### src/rtl/sau_pkg.sv
// Shared types and constants for the shift-add DCT-II constant-multiplier unit.
// Latency: n/a (types and constants only).
// Backpressure: n/a.
package sau_pkg;

  localparam int SAU_LANES = 8;

  typedef enum logic [1:0] {
    SAU_ODD16 = 2'd0,
    SAU_ODD8  = 2'd1,
    SAU_EVEN4 = 2'd2,
    SAU_RSVD  = 2'd3
  } sau_mode_e;

  // Coefficient table indexed [mode][lane]; the datapath builds these from
  // shifts and adds, the table is the arithmetic reference.
  localparam int SAU_COEF [4][8] = '{
    '{90, 87, 80, 70, 57, 43, 25, 9},
    '{89, 75, 50, 18,  0,  0,  0, 0},
    '{64, 83, 36,  0,  0,  0,  0, 0},
    '{ 0,  0,  0,  0,  0,  0,  0, 0}
  };

endpackage

### src/rtl/sau_odd_pipe_if.sv
// Sample-in / products-out handshake bundle for sau_odd_pipe.
// Latency: n/a (wiring only).
// Backpressure: valid/ready on both sides; slave is the multiplier unit.
interface sau_odd_pipe_if #(
  parameter int IN_W  = 11,
  parameter int OUT_W = 20
);
  import sau_pkg::*;

  logic                                in_valid;
  logic                                in_ready;
  logic signed [IN_W-1:0]              in_x;
  logic [1:0]                          in_mode;
  logic                                out_valid;
  logic                                out_ready;
  logic [SAU_LANES-1:0][OUT_W-1:0]     out_p;
  logic [1:0]                          out_mode;

  modport master (
    output in_valid, in_x, in_mode, out_ready,
    input  in_ready, out_valid, out_p, out_mode
  );

  modport slave (
    input  in_valid, in_x, in_mode, out_ready,
    output in_ready, out_valid, out_p, out_mode
  );

endinterface

### src/rtl/sau_coef_net.sv
// Combinational shift/add lane network: shared partial terms + mode -> 8 lane products.
// Latency: 0 cycles (purely combinational).
// Backpressure: none; the enclosing pipeline owns the handshake.
module sau_coef_net
  import sau_pkg::*;
#(
  parameter int OUT_W = 20
) (
  input  logic signed [OUT_W-1:0]          x_i,
  input  logic signed [OUT_W-1:0]          x3_i,
  input  logic signed [OUT_W-1:0]          x5_i,
  input  logic signed [OUT_W-1:0]          x9_i,
  input  logic signed [OUT_W-1:0]          x35_i,
  input  sau_mode_e                        mode_i,
  output logic [SAU_LANES-1:0][OUT_W-1:0]  lane_o
);

  logic signed [OUT_W-1:0] p90, p87, p80, p70, p57, p43, p25, p9;
  logic signed [OUT_W-1:0] p89, p75, p50, p18;
  logic signed [OUT_W-1:0] p64, p83, p36;

  // ODD16 set
  assign p90 = (x5_i <<< 4) + (x5_i <<< 1);   // 80x + 10x
  assign p87 = (x3_i <<< 5) - x9_i;           // 96x - 9x
  assign p80 = x5_i <<< 4;
  assign p70 = x35_i <<< 1;
  assign p57 = (x3_i <<< 4) + x9_i;           // 48x + 9x
  assign p43 = x35_i + (x_i <<< 3);           // 35x + 8x
  assign p25 = (x5_i <<< 2) + x5_i;           // 20x + 5x
  assign p9  = x9_i;

  // ODD8 set
  assign p89 = (x5_i <<< 4) + x9_i;           // 80x + 9x
  assign p75 = (x5_i <<< 4) - x5_i;           // 80x - 5x
  assign p50 = (x5_i <<< 3) + (x5_i <<< 1);   // 40x + 10x
  assign p18 = x9_i <<< 1;

  // EVEN4 set
  assign p64 = x_i <<< 6;
  assign p83 = (x5_i <<< 4) + x3_i;           // 80x + 3x
  assign p36 = x9_i <<< 2;

  // Route the mode's products onto the lanes; unused lanes and reserved mode read 0
  always_comb begin
    lane_o = '0;
    case (mode_i)
      SAU_ODD16: begin
        lane_o[0] = p90;
        lane_o[1] = p87;
        lane_o[2] = p80;
        lane_o[3] = p70;
        lane_o[4] = p57;
        lane_o[5] = p43;
        lane_o[6] = p25;
        lane_o[7] = p9;
      end
      SAU_ODD8: begin
        lane_o[0] = p89;
        lane_o[1] = p75;
        lane_o[2] = p50;
        lane_o[3] = p18;
      end
      SAU_EVEN4: begin
        lane_o[0] = p64;
        lane_o[1] = p83;
        lane_o[2] = p36;
      end
      default: begin
        lane_o = '0;
      end
    endcase
  end

endmodule

### src/rtl/sau_odd_pipe.sv
// Two-stage shift-add DCT-II constant multiplier (one sample x mode coefficient set); optional rounding via SAU_ROUND_EN.
// Latency: 2 cycles from input transfer to out_valid; 1 sample/cycle throughput.
// Backpressure: skid-free valid/ready, 2 samples in flight; in_ready is combinational from out_ready.
module sau_odd_pipe
  import sau_pkg::*;
#(
  parameter int IN_W  = 11,
  parameter int OUT_W = 20,
  parameter int SHIFT = 0
) (
  input  logic         clk,
  input  logic         rst_n,
  sau_odd_pipe_if.slave bus
);

  // Widths below IN_W+7 would overflow the 96x intermediate term
  if (OUT_W < IN_W + 7) begin : g_bad_out_w
    $error("sau_odd_pipe: OUT_W must be at least IN_W+7");
  end
  if (SHIFT < 0 || SHIFT >= OUT_W) begin : g_bad_shift
    $error("sau_odd_pipe: SHIFT out of range");
  end

  logic s1_adv, s2_adv;

  logic                    s1_valid_q, s1_valid_d;
  sau_mode_e               s1_mode_q,  s1_mode_d;
  logic signed [OUT_W-1:0] x_q,   x_d;
  logic signed [OUT_W-1:0] x3_q,  x3_d;
  logic signed [OUT_W-1:0] x5_q,  x5_d;
  logic signed [OUT_W-1:0] x9_q,  x9_d;
  logic signed [OUT_W-1:0] x35_q, x35_d;

  logic                             s2_valid_q, s2_valid_d;
  sau_mode_e                        out_mode_q, out_mode_d;
  logic [SAU_LANES-1:0][OUT_W-1:0]  out_p_q,    out_p_d;

  logic signed [OUT_W-1:0] x_ext, x3_ext, x5_ext, x9_ext, x35_ext;
  logic [SAU_LANES-1:0][OUT_W-1:0] lane_raw, lane_fin;

  // Handshake: a stage advances when it is empty or its consumer advances
  assign s2_adv       = !s2_valid_q || bus.out_ready;
  assign s1_adv       = !s1_valid_q || s2_adv;
  assign bus.in_ready = s1_adv;

  // Sign-extend before any shift so the partial terms cannot overflow
  assign x_ext   = OUT_W'(bus.in_x);
  assign x3_ext  = (x_ext <<< 1) + x_ext;
  assign x5_ext  = (x_ext <<< 2) + x_ext;
  assign x9_ext  = (x_ext <<< 3) + x_ext;
  assign x35_ext = (x_ext <<< 5) + x3_ext;

  sau_coef_net #(
    .OUT_W (OUT_W)
  ) u_coef_net (
    .x_i    (x_q),
    .x3_i   (x3_q),
    .x5_i   (x5_q),
    .x9_i   (x9_q),
    .x35_i  (x35_q),
    .mode_i (s1_mode_q),
    .lane_o (lane_raw)
  );

`ifdef SAU_ROUND_EN
  if (SHIFT > 0) begin : g_round
    localparam logic signed [OUT_W-1:0] HALF = {{(OUT_W-1){1'b0}}, 1'b1} << (SHIFT - 1);
    // Add half an output LSB, then floor with an arithmetic shift
    always_comb begin
      lane_fin = '0;
      for (int i = 0; i < SAU_LANES; i++) begin
        lane_fin[i] = ($signed(lane_raw[i]) + HALF) >>> SHIFT;
      end
    end
  end else begin : g_no_round
    assign lane_fin = lane_raw;
  end
`else
  assign lane_fin = lane_raw;
`endif

  // Next-state for both stages; payload registers move only on a real transfer
  always_comb begin
    s1_valid_d = s1_valid_q;
    s1_mode_d  = s1_mode_q;
    x_d        = x_q;
    x3_d       = x3_q;
    x5_d       = x5_q;
    x9_d       = x9_q;
    x35_d      = x35_q;
    s2_valid_d = s2_valid_q;
    out_mode_d = out_mode_q;
    out_p_d    = out_p_q;

    if (s1_adv) begin
      s1_valid_d = bus.in_valid;
      if (bus.in_valid) begin
        s1_mode_d = sau_mode_e'(bus.in_mode);
        x_d       = x_ext;
        x3_d      = x3_ext;
        x5_d      = x5_ext;
        x9_d      = x9_ext;
        x35_d     = x35_ext;
      end
    end

    if (s2_adv) begin
      s2_valid_d = s1_valid_q;
      if (s1_valid_q) begin
        out_mode_d = s1_mode_q;
        out_p_d    = lane_fin;
      end
    end
  end

  // Pipeline registers; reset drops anything in flight
  always_ff @(posedge clk or negedge rst_n) begin
    if (!rst_n) begin
      s1_valid_q <= 1'b0;
      s1_mode_q  <= SAU_ODD16;
      x_q        <= '0;
      x3_q       <= '0;
      x5_q       <= '0;
      x9_q       <= '0;
      x35_q      <= '0;
      s2_valid_q <= 1'b0;
      out_mode_q <= SAU_ODD16;
      out_p_q    <= '0;
    end else begin
      s1_valid_q <= s1_valid_d;
      s1_mode_q  <= s1_mode_d;
      x_q        <= x_d;
      x3_q       <= x3_d;
      x5_q       <= x5_d;
      x9_q       <= x9_d;
      x35_q      <= x35_d;
      s2_valid_q <= s2_valid_d;
      out_mode_q <= out_mode_d;
      out_p_q    <= out_p_d;
    end
  end

  assign bus.out_valid = s2_valid_q;
  assign bus.out_p     = out_p_q;
  assign bus.out_mode  = out_mode_q;

endmodule

### src/flat_wrapper.sv
// flat-port wrapper written by rule: the top's interface ports become plain ports
module sau_odd_pipe_flat import sau_pkg::*;
#(
  parameter int IN_W  = 11,
  parameter int OUT_W = 20,
  parameter int SHIFT = 0
)
  (clk, rst_n, bus_in_valid, bus_in_x, bus_in_mode, bus_out_ready, bus_in_ready, bus_out_valid, bus_out_p, bus_out_mode);
  sau_odd_pipe_if #(.IN_W(IN_W), .OUT_W(OUT_W)) bus_i ();
  input  logic clk;
  input  logic rst_n;
  input wire logic [$bits(bus_i.in_valid)-1:0] bus_in_valid;
  input wire logic [$bits(bus_i.in_x)-1:0] bus_in_x;
  input wire logic [$bits(bus_i.in_mode)-1:0] bus_in_mode;
  input wire logic [$bits(bus_i.out_ready)-1:0] bus_out_ready;
  output wire logic [$bits(bus_i.in_ready)-1:0] bus_in_ready;
  output wire logic [$bits(bus_i.out_valid)-1:0] bus_out_valid;
  output wire logic [$bits(bus_i.out_p)-1:0] bus_out_p;
  output wire logic [$bits(bus_i.out_mode)-1:0] bus_out_mode;
  assign bus_i.in_valid = bus_in_valid;
  assign bus_i.in_x = bus_in_x;
  assign bus_i.in_mode = bus_in_mode;
  assign bus_i.out_ready = bus_out_ready;
  assign bus_in_ready = bus_i.in_ready;
  assign bus_out_valid = bus_i.out_valid;
  assign bus_out_p = bus_i.out_p;
  assign bus_out_mode = bus_i.out_mode;
  sau_odd_pipe #(.IN_W(IN_W), .OUT_W(OUT_W), .SHIFT(SHIFT)) u_core (.clk(clk), .rst_n(rst_n), .bus(bus_i));
endmodule
### config.mk
export PLATFORM = ihp-sg13g2
export DESIGN_NAME = sau_odd_pipe_flat
export DESIGN_NICKNAME = d
export VERILOG_FILES = /design/src/rtl/sau_pkg.sv /design/src/rtl/sau_odd_pipe_if.sv /design/src/rtl/sau_coef_net.sv /design/src/rtl/sau_odd_pipe.sv /design/src/flat_wrapper.sv
export SDC_FILE = /design/constraint.sdc
export NUM_CORES = 1
export LEC_CHECK = 0
export ABC_CLOCK_PERIOD_IN_PS = 3000
export BUFFER_PORTS_ARGS = -buffer_cell sg13g2_buf_2
export CAP_MARGIN = 25
export CORE_MARGIN = 20
export CORE_UTILIZATION = 27
export CTS_CLUSTER_SIZE = 5
export DETAILED_ROUTE_END_ITERATION = 8
export PLACE_DENSITY = 0.41
export REMOVE_ABC_BUFFERS = 1
export SYNTH_ARGS = -nofsm -noshare
export SYNTH_HDL_FRONTEND = slang
export SYNTH_SLANG_ARGS = --single-unit
### constraint.sdc
create_clock -name clk -period 3 [get_ports clk]
set_input_delay 0.6 -clock clk [delete_from_list [all_inputs] [get_ports clk]]
set_output_delay 0.6 -clock clk [all_outputs]
set_load 0.01 [all_outputs]
# After elaboration in Yosys (flattened, before gate mapping)
# Cells that the tools add are included.
word_totals:
  in_bits: 17
  register_bits: 250
op_classes:
  n_mux: 3
  n_reduce_logical: 7
  add_sub_neg: 13
  eq_ne: 2
op_table:
  columns: ["operator", "n"]
  rows:
  - ["$pmux 60 s3", 1]
  - ["$add 20x20->20", 4]
  - ["$mux 80", 1]
  - ["$pmux 20 s2", 1]
  - ["$add 17x20->20", 1]
  - ["$add 20x13->20", 1]
  - ["$add 20x14->20", 1]
  - ["$sub 18x20->20", 1]
  - ["$sub 20x20->20", 1]
  - ["$add 16x13->17", 1]
  - ["$add 14x11->15", 1]
  - ["$add 13x11->14", 1]
  - ["$add 12x11->13", 1]
  - ["$reduce_and 2->1", 2]
  - ["$eq 2x1->1 const B", 1]
  - ["$eq 2x2->1 const B", 1]
  - ["$logic_not 1->1", 2]
  - ["$logic_not 2->1", 1]
  - ["$logic_or 1x1->1", 2]

# Logic depth before layout (Yosys ltp)
# Gate-level depths: netlist of run 1.
depth:
  depth_word: 4
  depth_mapped: 15

# Hierarchy
# From an unflattened synthesis of run 1, not the netlist that was laid out.
hier_totals:
  cells_unflattened: 2198
  hier_area_um2: 31743.5
modules_own_cells:
  columns: ["mod", "area_per_inst_um2", "n_inst", "cells_per_inst"]
  rows:
  - ["sau_odd_pipe", 18602.6, 1, 843]
  - ["sau_coef_net", 13140.9, 1, 1355]

# Least setup slack after synthesis of run 1
# Ideal clock, no wire load.
synth_path:
  path_kind: "input -> register"
  start: "input port bus_in_x[5]"
  end: "register u_core.x5_q[11]"
  arrival_ns: 2.157
  n_path_buf: 3
  setup_ns: 0.128
  setup_slack_ns: 0.714
  stages: 13
  path_cell_list: "buf_2 > buf_2 > o21ai_1 > a221oi_1 > buf_2 > a21oi_1 > or3_1 > a221oi_1 > a21oi_1 > nor2_2 > mux2_1 > xnor2_1 > o21ai_1"
synth_between:
  elab_chain_cells: 1
synth_lines:
  columns: ["item", "line_no", "text"]
  rows:
  - ["start, declared", "flat_wrapper.sv:13", "input wire logic [$bits(bus_i.in_x)-1:0] bus_in_x;"]
  - ["$add 13x11->14", "sau_odd_pipe.sv:49", "assign x5_ext = (x_ext <<< 2) + x_ext;"]
  - ["end signal, assigned", "sau_odd_pipe.sv:123", "x5_q <= '0;"]
  - ["end signal, assigned", "sau_odd_pipe.sv:134", "x5_q <= x5_d;"]
  - ["end, declared", "sau_odd_pipe.sv:30", "logic signed [OUT_W-1:0] x5_q, x5_d;"]
# No other way between the ends.
# A chain may end at the register's enable or synchronous reset.

# Worst setup path after layout of run 1
layout_path:
  start: "register u_core.s1_mode_q[0]"
  end: "register u_core.out_p_q (netlist bit u_core.bus.out_p[16])"
layout_between:
  elab_chain_cells: 2
  word_cells_on_any_way: 4
  classes_between: "eq/ne: 2; mux: 1; reduce/logical: 1"
layout_lines:
  columns: ["item", "line_no", "text"]
  rows:
  - ["start, declared", "sau_odd_pipe.sv:27", "sau_mode_e s1_mode_q, s1_mode_d;"]
  - ["start signal, assigned", "sau_odd_pipe.sv:131", "s1_mode_q <= s1_mode_d;"]
  - ["$eq 2x2->1, or another cell as far along", "sau_coef_net.sv:46", "case (mode_i)"]
  - ["$pmux 60 s3 *", "sau_coef_net.sv:46", null]
  - ["end signal, assigned", "sau_odd_pipe.sv:139", "out_p_q <= out_p_d;"]
  - ["end, declared", "sau_odd_pipe.sv:36", "logic [SAU_LANES-1:0][OUT_W-1:0] out_p_q, out_p_d;"]
# Every way passes the cells marked *; elsewhere a longest branch is shown, timed or not.

==> reports/metrics.csv, run 1 <==
stage;metric;value;unit
sta;final worst slack;415;ps
synthesis;Syn Std Cell Area;25300;sq um
sta;Setup Skew;25.4;ps
synthesis;Netlist cell types;35;
clock_tree;hold buffer count at cts;0;
place;RePlAce Congestion;0.503;
sta;worst hold slack;277;ps
global_route;largest net degree at the start of global routing;17;
route;Initial DRT Pass Iterations;5;
sta;Slew Viols, Final;0;
critical_path;Setup CP Type;reg2reg;
global_route;total gr overflow;0;
sta;setup repair after global routing missed its margin;no;
synthesis;flops & latches, synth;189;
floorplan;CORE AREA;92500;sq um
place;DP Cell Count;2011;
floorplan;DIE WIDTH;346;um
global_route;Total GRT Usage;0.0762;
sta;final hold violation count;0;
layout;area growth from synthesis to layout;13.9;%
synthesis;Primary FF master, synth;dfrbpq_1;
pwr;Pint;0.00809;W
sta;Period minus WS final;2580;ps
critical_path;critical path startpoint category;flip-flop;
route;Routed WL per cell;34.3;um
synthesis;count leader, synth;nand2_1;
worst_hold_path;Hold Crit Class;reg2reg;
route;DRT Wirelength;70700;um
floorplan;Die Y;346;um
clock_tree;setup bufs post-CTS;0;
critical_path;worst endpoint required time;3160;ps
synthesis;Yosys top cell by area;dfrbpq_1;
layout;Final nets;2079;
place;port bufs;178;
clock_tree;CTS tree;done;
critical_path;crit path max fanout;7;
layout;Layout fillers;6326;
layout;antenna cells;0;
route;# DRC;0;
pwr;Seq pwr share;0.410;
sta;final setup fails;0;
pwr;Gate power share;0.299;
synthesis;sequential share of the synthesized area;0.366;
route;Vias/cell;6.29;
synthesis;Post-Synthesis Cells;1843;
clock_tree;PostCTS Resize Cnt;0;
pwr;clock group share of total power;0.291;
route;Iteration-0 DRC Markers;567;
floorplan;Die Area;120000;sq um
floorplan;row count;80;
sta;worst-margin pin slew;466;ps
route;antenna viol nets, final;0;
synthesis;synth warn;1;
clock_tree;CTS H-tree depth;5;
layout;layout cell share with drive strength beyond 1;0.120;
layout;Final Non-Filler Cells;2063;
status;status;finished with violations;
pwr;Sw Share;0.295;
clock_tree;Sink Count;189;
clock_tree;CTS Buf Count;49;
pwr;sw power;0.00339;W
pwr;Pwr Density;398;nW/um^2
pwr;worst vdd ir;0.0103;V
sta;total negative slack;0;ps
pwr;leakage power;4100;nW
place;Place WS;313;ps
place;DP Wirelength;56900;um
sta;fmax;387;MHz
clock_tree;Worst-path clk slew;20;ps
synthesis;Post-synth top cells;nand2_1, o21ai_1, buf_1, dfrbpq_1, xnor2_1;
status;failing checks;fanout limit;
critical_path;CP arrival;2750;ps
critical_path;Worst Setup End Kind;flip-flop;
clock_tree;Clock Latency Late Sink;320;ps
flow_run;max capacitance violation total;0;
synthesis;Yosys top cell area share;0.366;
global_route;first-pass GRT wire length;104000;um
sta;period utilisation layout;0.862;
clock_tree;CTS Root Buffer Type;buf_16;
global_route;vias in the first global route;13600;
sta;max-fanout violation count;1;
synthesis;Synth area leaders;dfrbpq_1, o21ai_1, xnor2_1;
clock_tree;Clock Tree Buf Depth;3;
sta;max_slew headroom;0.814;
global_route;initial antenna violation count;0;
floorplan;IO Count;181;
floorplan;Starting Density;0.274;
route;via count;13000;
floorplan;Taps Inserted;0;
synthesis;Synth Area per Inst;13.7;sq um
## placed cells by master (no fill, tap or decap), types with 4 or more instances in the layout
master / instances
and3_1: 9
a21oi_1: 76
xor2_1: 45
dfrbpq_1: 189
buf_1: 228
and2_1: 22
mux2_1: 44
nand4_1: 13
buf_16: 49
or2_1: 16
or4_1: 4
nor3_1: 31
nand2_1: 273
o21ai_1: 269
nand3b_1: 5
a22oi_1: 56
nor4_1: 14
buf_4: 6
nor2b_1: 6
nand2b_1: 21
or3_1: 11
buf_2: 183
xnor2_1: 155
inv_1: 77
nor2_1: 103
a221oi_1: 36
a21o_1: 46
nand3_1: 64
## through the flow
| step | util | power, W | instance area, sq um |
|---|---|---|---|
| final | 0.312 | 0.0115 | 28800 |
| after floorplan | - | 0.00669 | 23200 |
| after global routing | 0.312 | 0.0121 | 28800 |
| after detailed placement | 0.288 | 0.00826 | 26600 |
| after CTS | 0.312 | 0.0116 | 28800 |
| after global placement | 0.288 | 0.00824 | 26600 |
## state kept, by name, summed over array words and instances, names as in the netlist
signal and flops:
u_core.s1_valid_q 1, u_core.x_q 7, u_core.x5_q 11, u_core.bus.out_valid 1
u_core.s1_mode_q 2, u_core.x3_q 7, u_core.bus.out_p 128, u_core.bus.out_mode 2
u_core.x35_q 17, u_core.x9_q 13
## area by class of cell
class | count | area (sq um) | area share
multi-input cells | 1327 | 13500 | 0.468
flip-flops and latches | 189 | 9260 | 0.321
repair buffers | 417 | 3400 | 0.118
clock buffers | 49 | 2220 | 0.0771
inverters | 76 | 417 | 0.0145
clock inverters | 3 | 16.3 | 0.000566
tie cells | 2 | 14.5 | 0.000503
## layer usage
metal / wire [um] / global-route usage / vias to the layer above
Metal1: - / - / 6728
Metal2: 35600 / 0.176 / 6038
Metal3: 33300 / 0.131 / 217
Metal4: 1700 / 0.00182 / 2
Metal5: 2 / 0 / -
## final timing paths
| path | start | end | slack [ps] | depth (start not counted) |
|---|---|---|---|---|
| worst max-delay path | u_core.s1_mode_q[0]$_DFFE_PN0P_ | u_core.bus.out_p[16]$_DFFE_PN0P_ | 420 | 11 |
| worst min-delay path | u_core.bus.out_p[26]$_DFFE_PN0P_ | u_core.bus.out_p[26]$_DFFE_PN0P_ | 280 | 2 |
| worst max register to register | u_core.s1_mode_q[0]$_DFFE_PN0P_ | u_core.bus.out_p[16]$_DFFE_PN0P_ | 420 | 11 |
| worst min register to register | u_core.bus.out_p[26]$_DFFE_PN0P_ | u_core.bus.out_p[26]$_DFFE_PN0P_ | 280 | 2 |
| max in group asynchronous | rst_n | u_core.bus.out_p[92]$_DFFE_PN0P_ | 1650 | 4 |
| min in group asynchronous | rst_n | u_core.bus.out_p[29]$_DFFE_PN0P_ | 560 | 1 |
## power by group through the flow
stage | Sequential, W | Combinational, W | Clock, W
after floorplan | 0.00485 | 0.00184 | 0
after global placement | 0.00474 | 0.00350 | 0
after detailed placement | 0.00475 | 0.00351 | 0
after CTS | 0.00473 | 0.00352 | 0.00339
after global routing | 0.00478 | 0.00387 | 0.00350
final | 0.00470 | 0.00344 | 0.00334
## cells by family after synthesis
| kind of cell | Yosys count | share of synthesized area |
|---|---|---|
| xor gates and xnor gates | 200 | 0.115 |
| and+or+nand+nor | 598 | 0.195 |
| AOI/OAI and AO/OA | 485 | 0.193 |
| DFF | 189 | 0.366 |
| muxes | 44 | 0.0315 |
| other | 1 | 0.000287 |
| buffers and inverters | 326 | 0.100 |
## critical path, cell delays in order (launching register included)
cell and delay (ps):
dfrbpq_1 260, nand2b_1 270, mux2_1 230, a221oi_1 90
a221oi_1 290, nand3_1 170, a221oi_1 340, nor3_1 120
nor3_2 240, mux2_1 220, xnor2_1 100, o21ai_1 100
Power figures use the tool's default switching activity.
==> run 2, diff against run 1 <==
--- a/config.mk
+++ b/config.mk
@@ -12,8 +12,9 @@
 export CORE_UTILIZATION = 27
 export CTS_CLUSTER_SIZE = 5
 export DETAILED_ROUTE_END_ITERATION = 8
-export PLACE_DENSITY = 0.41
+export PLACE_DENSITY = 0.4
 export REMOVE_ABC_BUFFERS = 1
 export SYNTH_ARGS = -nofsm -noshare
 export SYNTH_HDL_FRONTEND = slang
+export SYNTH_HIERARCHICAL = 1
 export SYNTH_SLANG_ARGS = --single-unit
==> run 2 against run 1 <==
  * The run now ends clean
  * Count of clock-buffer cells in the layout grew 9
  * Cell count grew 23%
  * Hold slack gained 15 ps
  * Clock power grew 19%
  * Combinational power grew 33%
  * Fmax is essentially flat
  * Largest power group unchanged
==> reports/metrics.csv, run 2 <==
stage;metric;value;unit
status;status;completed;
route;# DRC;0;
sta;worst-margin pin slew;797;ps
synthesis;flops & latches, synth;221;
pwr;Power Total;0.0141;W
clock_tree;CTS H-tree depth;3;
layout;area growth from synthesis to layout;14.1;%
critical_path;Critical Path Slowest Stage Cell;dfrbpq_1;
route;Iteration-0 DRC Markers;784;
synthesis;Synth Area per Inst;14.4;sq um
synthesis;Synth area leaders;dfrbpq_1, mux2_1, xnor2_1;
synthesis;sequential share of the synthesized area;0.341;
pwr;leakage power;5190;nW
global_route;first-pass GRT wire length;125000;um
sta;final setup fails;0;
sta;final hold violation count;0;
layout;fin area;36200;sq um
clock_tree;setup bufs post-CTS;0;
place;RePlAce Congestion;0.489;
clock_tree;CTS Root Buffer Type;buf_16;
route;Metal4 WL;1380;um
floorplan;DIE WIDTH;383;um
route;Vias/cell;6.31;
synthesis;Post-synth top cells;nand2_1, o21ai_1, dfrbpq_1, mux2_1, xnor2_1;
global_route;Total GRT Usage;0.0739;
sta;Slew Viols, Final;0;
synthesis;count leader, synth;nand2_1;
layout;max reg flops;160;
route;Metal2 WL;42900;um
sta;Period minus WS final;2590;ps
clock_tree;hold buffer count at cts;0;
layout;layout cell share with drive strength beyond 1;0.113;
place;DP Wirelength;68400;um
clock_tree;CTS tree;done;
floorplan;CORE AREA;117000;sq um
pwr;worst vdd ir;0.00694;V
critical_path;CP cell instances;buf_2 -> buf_1 -> nand3_1 -> a21oi_1 -> o21ai_1 -> a21oi_1 -> a21o_1 -> a21oi_1 -> or3_1 -> a22oi_1 -> nor2_1 -> a221oi_1 -> or3_1 -> nand3_1 -> mux2_1;
critical_path;critical path startpoint category;flip-flop;
layout;most frequent cells in the layout;buf_1, nand2_1, o21ai_1;
global_route;largest net degree at the start of global routing;9;
floorplan;Starting Density;0.272;
flow_run;max capacitance violation total;0;
clock_tree;PostCTS Resize Cnt;0;
sta;Setup Skew;12.6;ps
layout;antenna cells;0;
critical_path;crit path max fanout;8;
clock_tree;Clock Tree Buf Depth;3;
synthesis;Syn Std Cell Area;31700;sq um
critical_path;Setup CP Type;reg2reg;
place;area of placed instances;33600;sq um
floorplan;IO Count;181;
place;DP Cell Count;2477;
pwr;Pwr Density;388;nW/um^2
critical_path;slowest stage delay, CP;250;ps
clock_tree;Clock Latency Late Sink;290;ps
sta;fmax;387;MHz
critical_path;CP arrival;2760;ps
critical_path;worst endpoint required time;3170;ps
floorplan;Taps Inserted;0;
critical_path;CP dominant cell by count;a21oi_1;
floorplan;row count;90;
synthesis;Post-Synthesis Cells;2198;
clock_tree;Worst-path clk slew;20;ps
global_route;total gr overflow;0;
synthesis;Netlist cell types;40;
route;DRT Wirelength;84600;um
synthesis;Primary FF master, synth;dfrbpq_1;
sta;setup repair after global routing missed its margin;no;
critical_path;Worst Setup End Kind;flip-flop;
layout;Final nets;2550;
global_route;initial antenna violation count;1;
route;antenna viol nets, final;0;
layout;Layout Utilization;0.311;
synthesis;synth warn;5;
sta;period utilisation layout;0.862;
critical_path;flop2flop setup slack;410;ps
route;DR WL Metal3;40300;um
synthesis;Yosys top cell area share;0.341;
sta;max_slew headroom;0.682;
clock_tree;CTS Buf Count;54;
global_route;vias in the first global route;16500;
synthesis;Yosys top cell by area;dfrbpq_1;
floorplan;Die Area;147000;sq um
layout;Final Non-Filler Cells;2536;
floorplan;Die Y;383;um
layout;leading cell type in the layout, fill and taps excluded;buf_1;
clock_tree;Sink Count;221;
route;Initial DRT Pass Iterations;6;
sta;max-fanout violation count;0;
worst_hold_path;Hold Crit Class;reg2reg;
route;Routed WL per cell;33.4;um
route;via count;16000;
sta;worst hold slack;293;ps
place;port bufs;180;
## run 2: changes by cell type after synthesis, sizes merged, moves of 31 or more
cell    delta
a21oi     +55
and2      +31
buf       -40
dfrbpq    +32
mux2     +151
nand2b    +50
nor2      +71
xnor2     +32
## run 2: worst paths after layout
path                                                           to                       start  depth (start not counted)
worst max-delay path             u_core/bus.out_p[59]$_DFFE_PN0P_   u_core/x_q[0]$_DFFE_PN0P_                         15
worst min-delay path                   u_core/x9_q[4]$_DFFE_PN0P_  u_core/x9_q[4]$_DFFE_PN0P_                          2
worst max register to register   u_core/bus.out_p[59]$_DFFE_PN0P_   u_core/x_q[0]$_DFFE_PN0P_                         15
worst min register to register         u_core/x9_q[4]$_DFFE_PN0P_  u_core/x9_q[4]$_DFFE_PN0P_                          2
max in group asynchronous       u_core/bus.out_p[107]$_DFFE_PN0P_                       rst_n                          5
min in group asynchronous       u_core/bus.out_p[155]$_DFFE_PN0P_                       rst_n                          2
## run 2: per-layer routing
layer | GRT usage | share of wire | vias to the layer above
Metal1 | - | - | 8282
Metal2 | 0.172 | 0.51 | 7405
Metal3 | 0.127 | 0.48 | 312
Metal4 | 0.000114 | 0.016 | 4
Metal5 | 0 | 0.00051 | -
## run 2: layout make-up
type	count	area (sq um)
multi-input cells	1699	18500
clock buffers	58	2610
fillers	7922	80400
inverters	67	379
flip-flops and latches	221	10800
clock inverters	1	5.44
repair buffers	488	3930
tie cells	2	14.5
## run 2: metrics by stage
step	setup TNS (ps)	setup WS (ps)
after floorplan	-272620	-1730
after global placement	0	265
after detailed placement	0	203
after CTS	0	396
after global routing	0	147
final	0	414
## run 2: cells by family (layout without fill, tap and decap cells)
group | Yosys count | count (layout) | share of synthesized area
buffers and inverters | 277 | 614 | 0.0770
and+or+nand+nor | 774 | 774 | 0.207
xor gates and xnor gates | 236 | 236 | 0.108
AOI/OAI and AO/OA | 494 | 494 | 0.156
other | 1 | 2 | 0.000229
DFF | 221 | 221 | 0.341
muxes | 195 | 195 | 0.111
## run 2: worst max-delay path, delay by kind of cell (launching register included)
kind	cells	cell delay [ps]
and+or+nand+nor	5	610
AOI/OAI and AO/OA	7	1160
DFF	1	250
buffers and inverters	2	320
muxes	1	120
## run 2: where the power goes
| part | switching [W] | internal (W) | total, W |
|---|---|---|---|
| clock network | 0.00117 | 0.00278 | 0.00396 |
| logic | 0.00256 | 0.00202 | 0.00457 |
| registers | 0.000444 | 0.00508 | 0.00553 |
==> run 3, diff against run 2 <==
--- a/config.mk
+++ b/config.mk
@@ -12,7 +12,7 @@
 export CORE_UTILIZATION = 27
 export CTS_CLUSTER_SIZE = 5
 export DETAILED_ROUTE_END_ITERATION = 8
-export PLACE_DENSITY = 0.4
+export PLACE_DENSITY_LB_ADDON = 0.2
 export REMOVE_ABC_BUFFERS = 1
 export SYNTH_ARGS = -nofsm -noshare
 export SYNTH_HDL_FRONTEND = slang
==> run 3 against run 2 <==
  * Global-route usage decreased by 0.12 points
  * Non-clock buffer count shrank 3
  * Critical path depth shrank 1
  * First-iteration DRC count down 15%
  * Core utilization barely moved
  * Worst setup slack worse by 45 ps
  * Critical path type unchanged
==> reports/metrics.csv, run 3 (synthesized netlist as in run 2, its figures left out) <==
stage;metric;value;unit
status;status;completed;
route;Routed WL per cell;32.9;um
sta;fmax;380;MHz
critical_path;Reg2Reg Capture Point;u_core/bus.out_p[35]$_DFFE_PN0P_;
sta;period utilisation layout;0.877;
clock_tree;CTS Buf Count;54;
layout;fin area;36200;sq um
sta;max_slew headroom;0.774;
critical_path;worst reg2reg path depth;14;
clock_tree;CTS tree;done;
sta;Period minus WS final;2630;ps
place;port bufs;180;
layout;most frequent cells in the layout;buf_1, nand2_1, o21ai_1;
sta;worst hold slack;293;ps
place;RePlAce Congestion;0.493;
critical_path;CP arrival;2800;ps
clock_tree;CTS H-tree depth;3;
layout;Final Non-Filler Cells;2533;
floorplan;IO Count;181;
sta;max-fanout violation count;0;
sta;final hold violation count;0;
sta;Slew Viols, Final;0;
place;DP Wirelength;67200;um
critical_path;Critical Path Slowest Stage Cell;nor4_2;
global_route;initial antenna violation count;0;
clock_tree;PostCTS Resize Cnt;0;
critical_path;r2r startpoint;u_core/x_q[1]$_DFFE_PN0P_;
sta;total negative slack;0;ps
clock_tree;Worst-path clk slew;20;ps
sta;final setup fails;0;
route;Iteration-0 DRC Markers;664;
route;Initial DRT Pass Iterations;4;
worst_hold_path;Hold EP;u_core/x5_q[11]$_DFFE_PN0P_;
place;area of placed instances;33600;sq um
global_route;first-pass GRT wire length;124000;um
global_route;vias in the first global route;16500;
critical_path;flop2flop setup slack;370;ps
global_route;Total GRT Usage;0.0727;
pwr;Pwr Density;388;nW/um^2
critical_path;CP dominant cell by count;a21o_1;
clock_tree;CTS Root Buffer Type;buf_16;
layout;leading cell type in the layout, fill and taps excluded;buf_1;
route;Vias/cell;6.37;
clock_tree;Sink Count;221;
route;antenna viol nets, final;0;
floorplan;CORE AREA;117000;sq um
layout;Final nets;2547;
layout;layout cell share with drive strength beyond 1;0.115;
clock_tree;Clock Tree Buf Depth;3;
floorplan;Taps Inserted;0;
critical_path;worst endpoint required time;3170;ps
layout;antenna cells;0;
critical_path;crit path max fanout;8;
route;DRT Wirelength;83400;um
pwr;leakage power;5210;nW
clock_tree;Clock Latency Late Sink;280;ps
layout;area growth from synthesis to layout;14.1;%
critical_path;critical path startpoint category;flip-flop;
worst_hold_path;WHS Path Cells;2;
worst_hold_path;hold path start;u_core/x5_q[11]$_DFFE_PN0P_;
critical_path;Setup CP Type;reg2reg;
layout;max reg flops;160;
sta;setup repair after global routing missed its margin;no;
global_route;largest net degree at the start of global routing;9;
place;DP Cell Count;2474;
flow_run;max capacitance violation total;0;
clock_tree;hold buffer count at cts;0;
sta;Setup Skew;6.70;ps
clock_tree;setup bufs post-CTS;0;
pwr;worst vdd ir;0.00625;V
critical_path;Worst Setup End Kind;flip-flop;
route;via count;16100;
critical_path;CP cell instances;buf_1 -> nor4_2 -> a221oi_1 -> a21o_1 -> a21o_1 -> nand4_1 -> nand3_1 -> a22oi_1 -> o21ai_1 -> o21ai_1 -> a21o_1 -> a21oi_1 -> or4_1 -> mux2_1;
floorplan;Die Y;383;um
critical_path;slowest stage delay, CP;280;ps
layout;Layout Utilization;0.311;
floorplan;Starting Density;0.272;
route;# DRC;0;
global_route;total gr overflow;0;
sta;worst-margin pin slew;567;ps
floorplan;DIE WIDTH;383;um
floorplan;Die Area;147000;sq um
floorplan;row count;90;
worst_hold_path;Hold Crit Class;reg2reg;
run 3: per-layer routing:
metal   vias to the layer above  routed length (um)  part of all wire  global-route usage
Metal3                      355               39600              0.47               0.125
Metal2                     7496               41700              0.50               0.169
Metal4                        4                2060             0.025            0.000370
Metal5                        -                   8          0.000096                   0
Metal1                     8271                   -                 -                   -
run 3: worst max-delay path by stage:
| stage | startpoint | to | slack, ps | cells past startpoint |
|---|---|---|---|---|
| 2_1_floorplan | u_core/x_q[10]$_DFFE_PN0P_ | u_core/bus.out_p[19]$_DFFE_PN0P_ | -1730 | 11 |
| 3_3_place_gp | bus_in_x[4] | u_core/x35_q[12]$_DFFE_PN0P_ | 250 | 14 |
| 3_5_place_dp | bus_in_x[4] | u_core/x35_q[12]$_DFFE_PN0P_ | 230 | 14 |
| 4_1_cts | u_core/x_q[1]$_DFFE_PN0P_ | u_core/bus.out_p[59]$_DFFE_PN0P_ | 390 | 14 |
| 5_1_grt | u_core/x9_q[6]$_DFFE_PN0P_ | u_core/bus.out_p[39]$_DFFE_PN0P_ | 160 | 14 |
| 6_report | u_core/x_q[1]$_DFFE_PN0P_ | u_core/bus.out_p[35]$_DFFE_PN0P_ | 370 | 14 |
run 3: worst max-delay path, delay by kind of cell, from the launching register on:
| kind | cells | cell delay [ps] |
|---|---|---|
| buffers and inverters | 1 | 190 |
| flip-flops | 1 | 200 |
| AO/OA/AOI/OAI | 8 | 1340 |
| multiplexers | 1 | 110 |
| AND/OR/NAND/NOR | 4 | 680 |
run 3: power by group:
| group | switching, W | internal (W) |
|---|---|---|
| Combinational | 0.00260 | 0.00202 |
| Clock | 0.00116 | 0.00278 |
| Sequential | 0.000411 | 0.00508 |
run 3: area by class of cell:
cell class	instances	area, sq um
clock buffer	58	2610
tie	2	14.5
multi-input combinational	1699	18500
inverter	67	379
clock inverter	1	5.44
sequential	221	10800
fill	7863	80400
timing repair buffer	485	3920
run 3: metrics by stage:
step,worst slack (ps),power (W)
2_1_floorplan,-1730,0.00866
3_3_place_gp,249,0.0102
3_5_place_dp,232,0.0102
4_1_cts,387,0.0142
5_1_grt,156,0.0149
6_report,369,0.0141
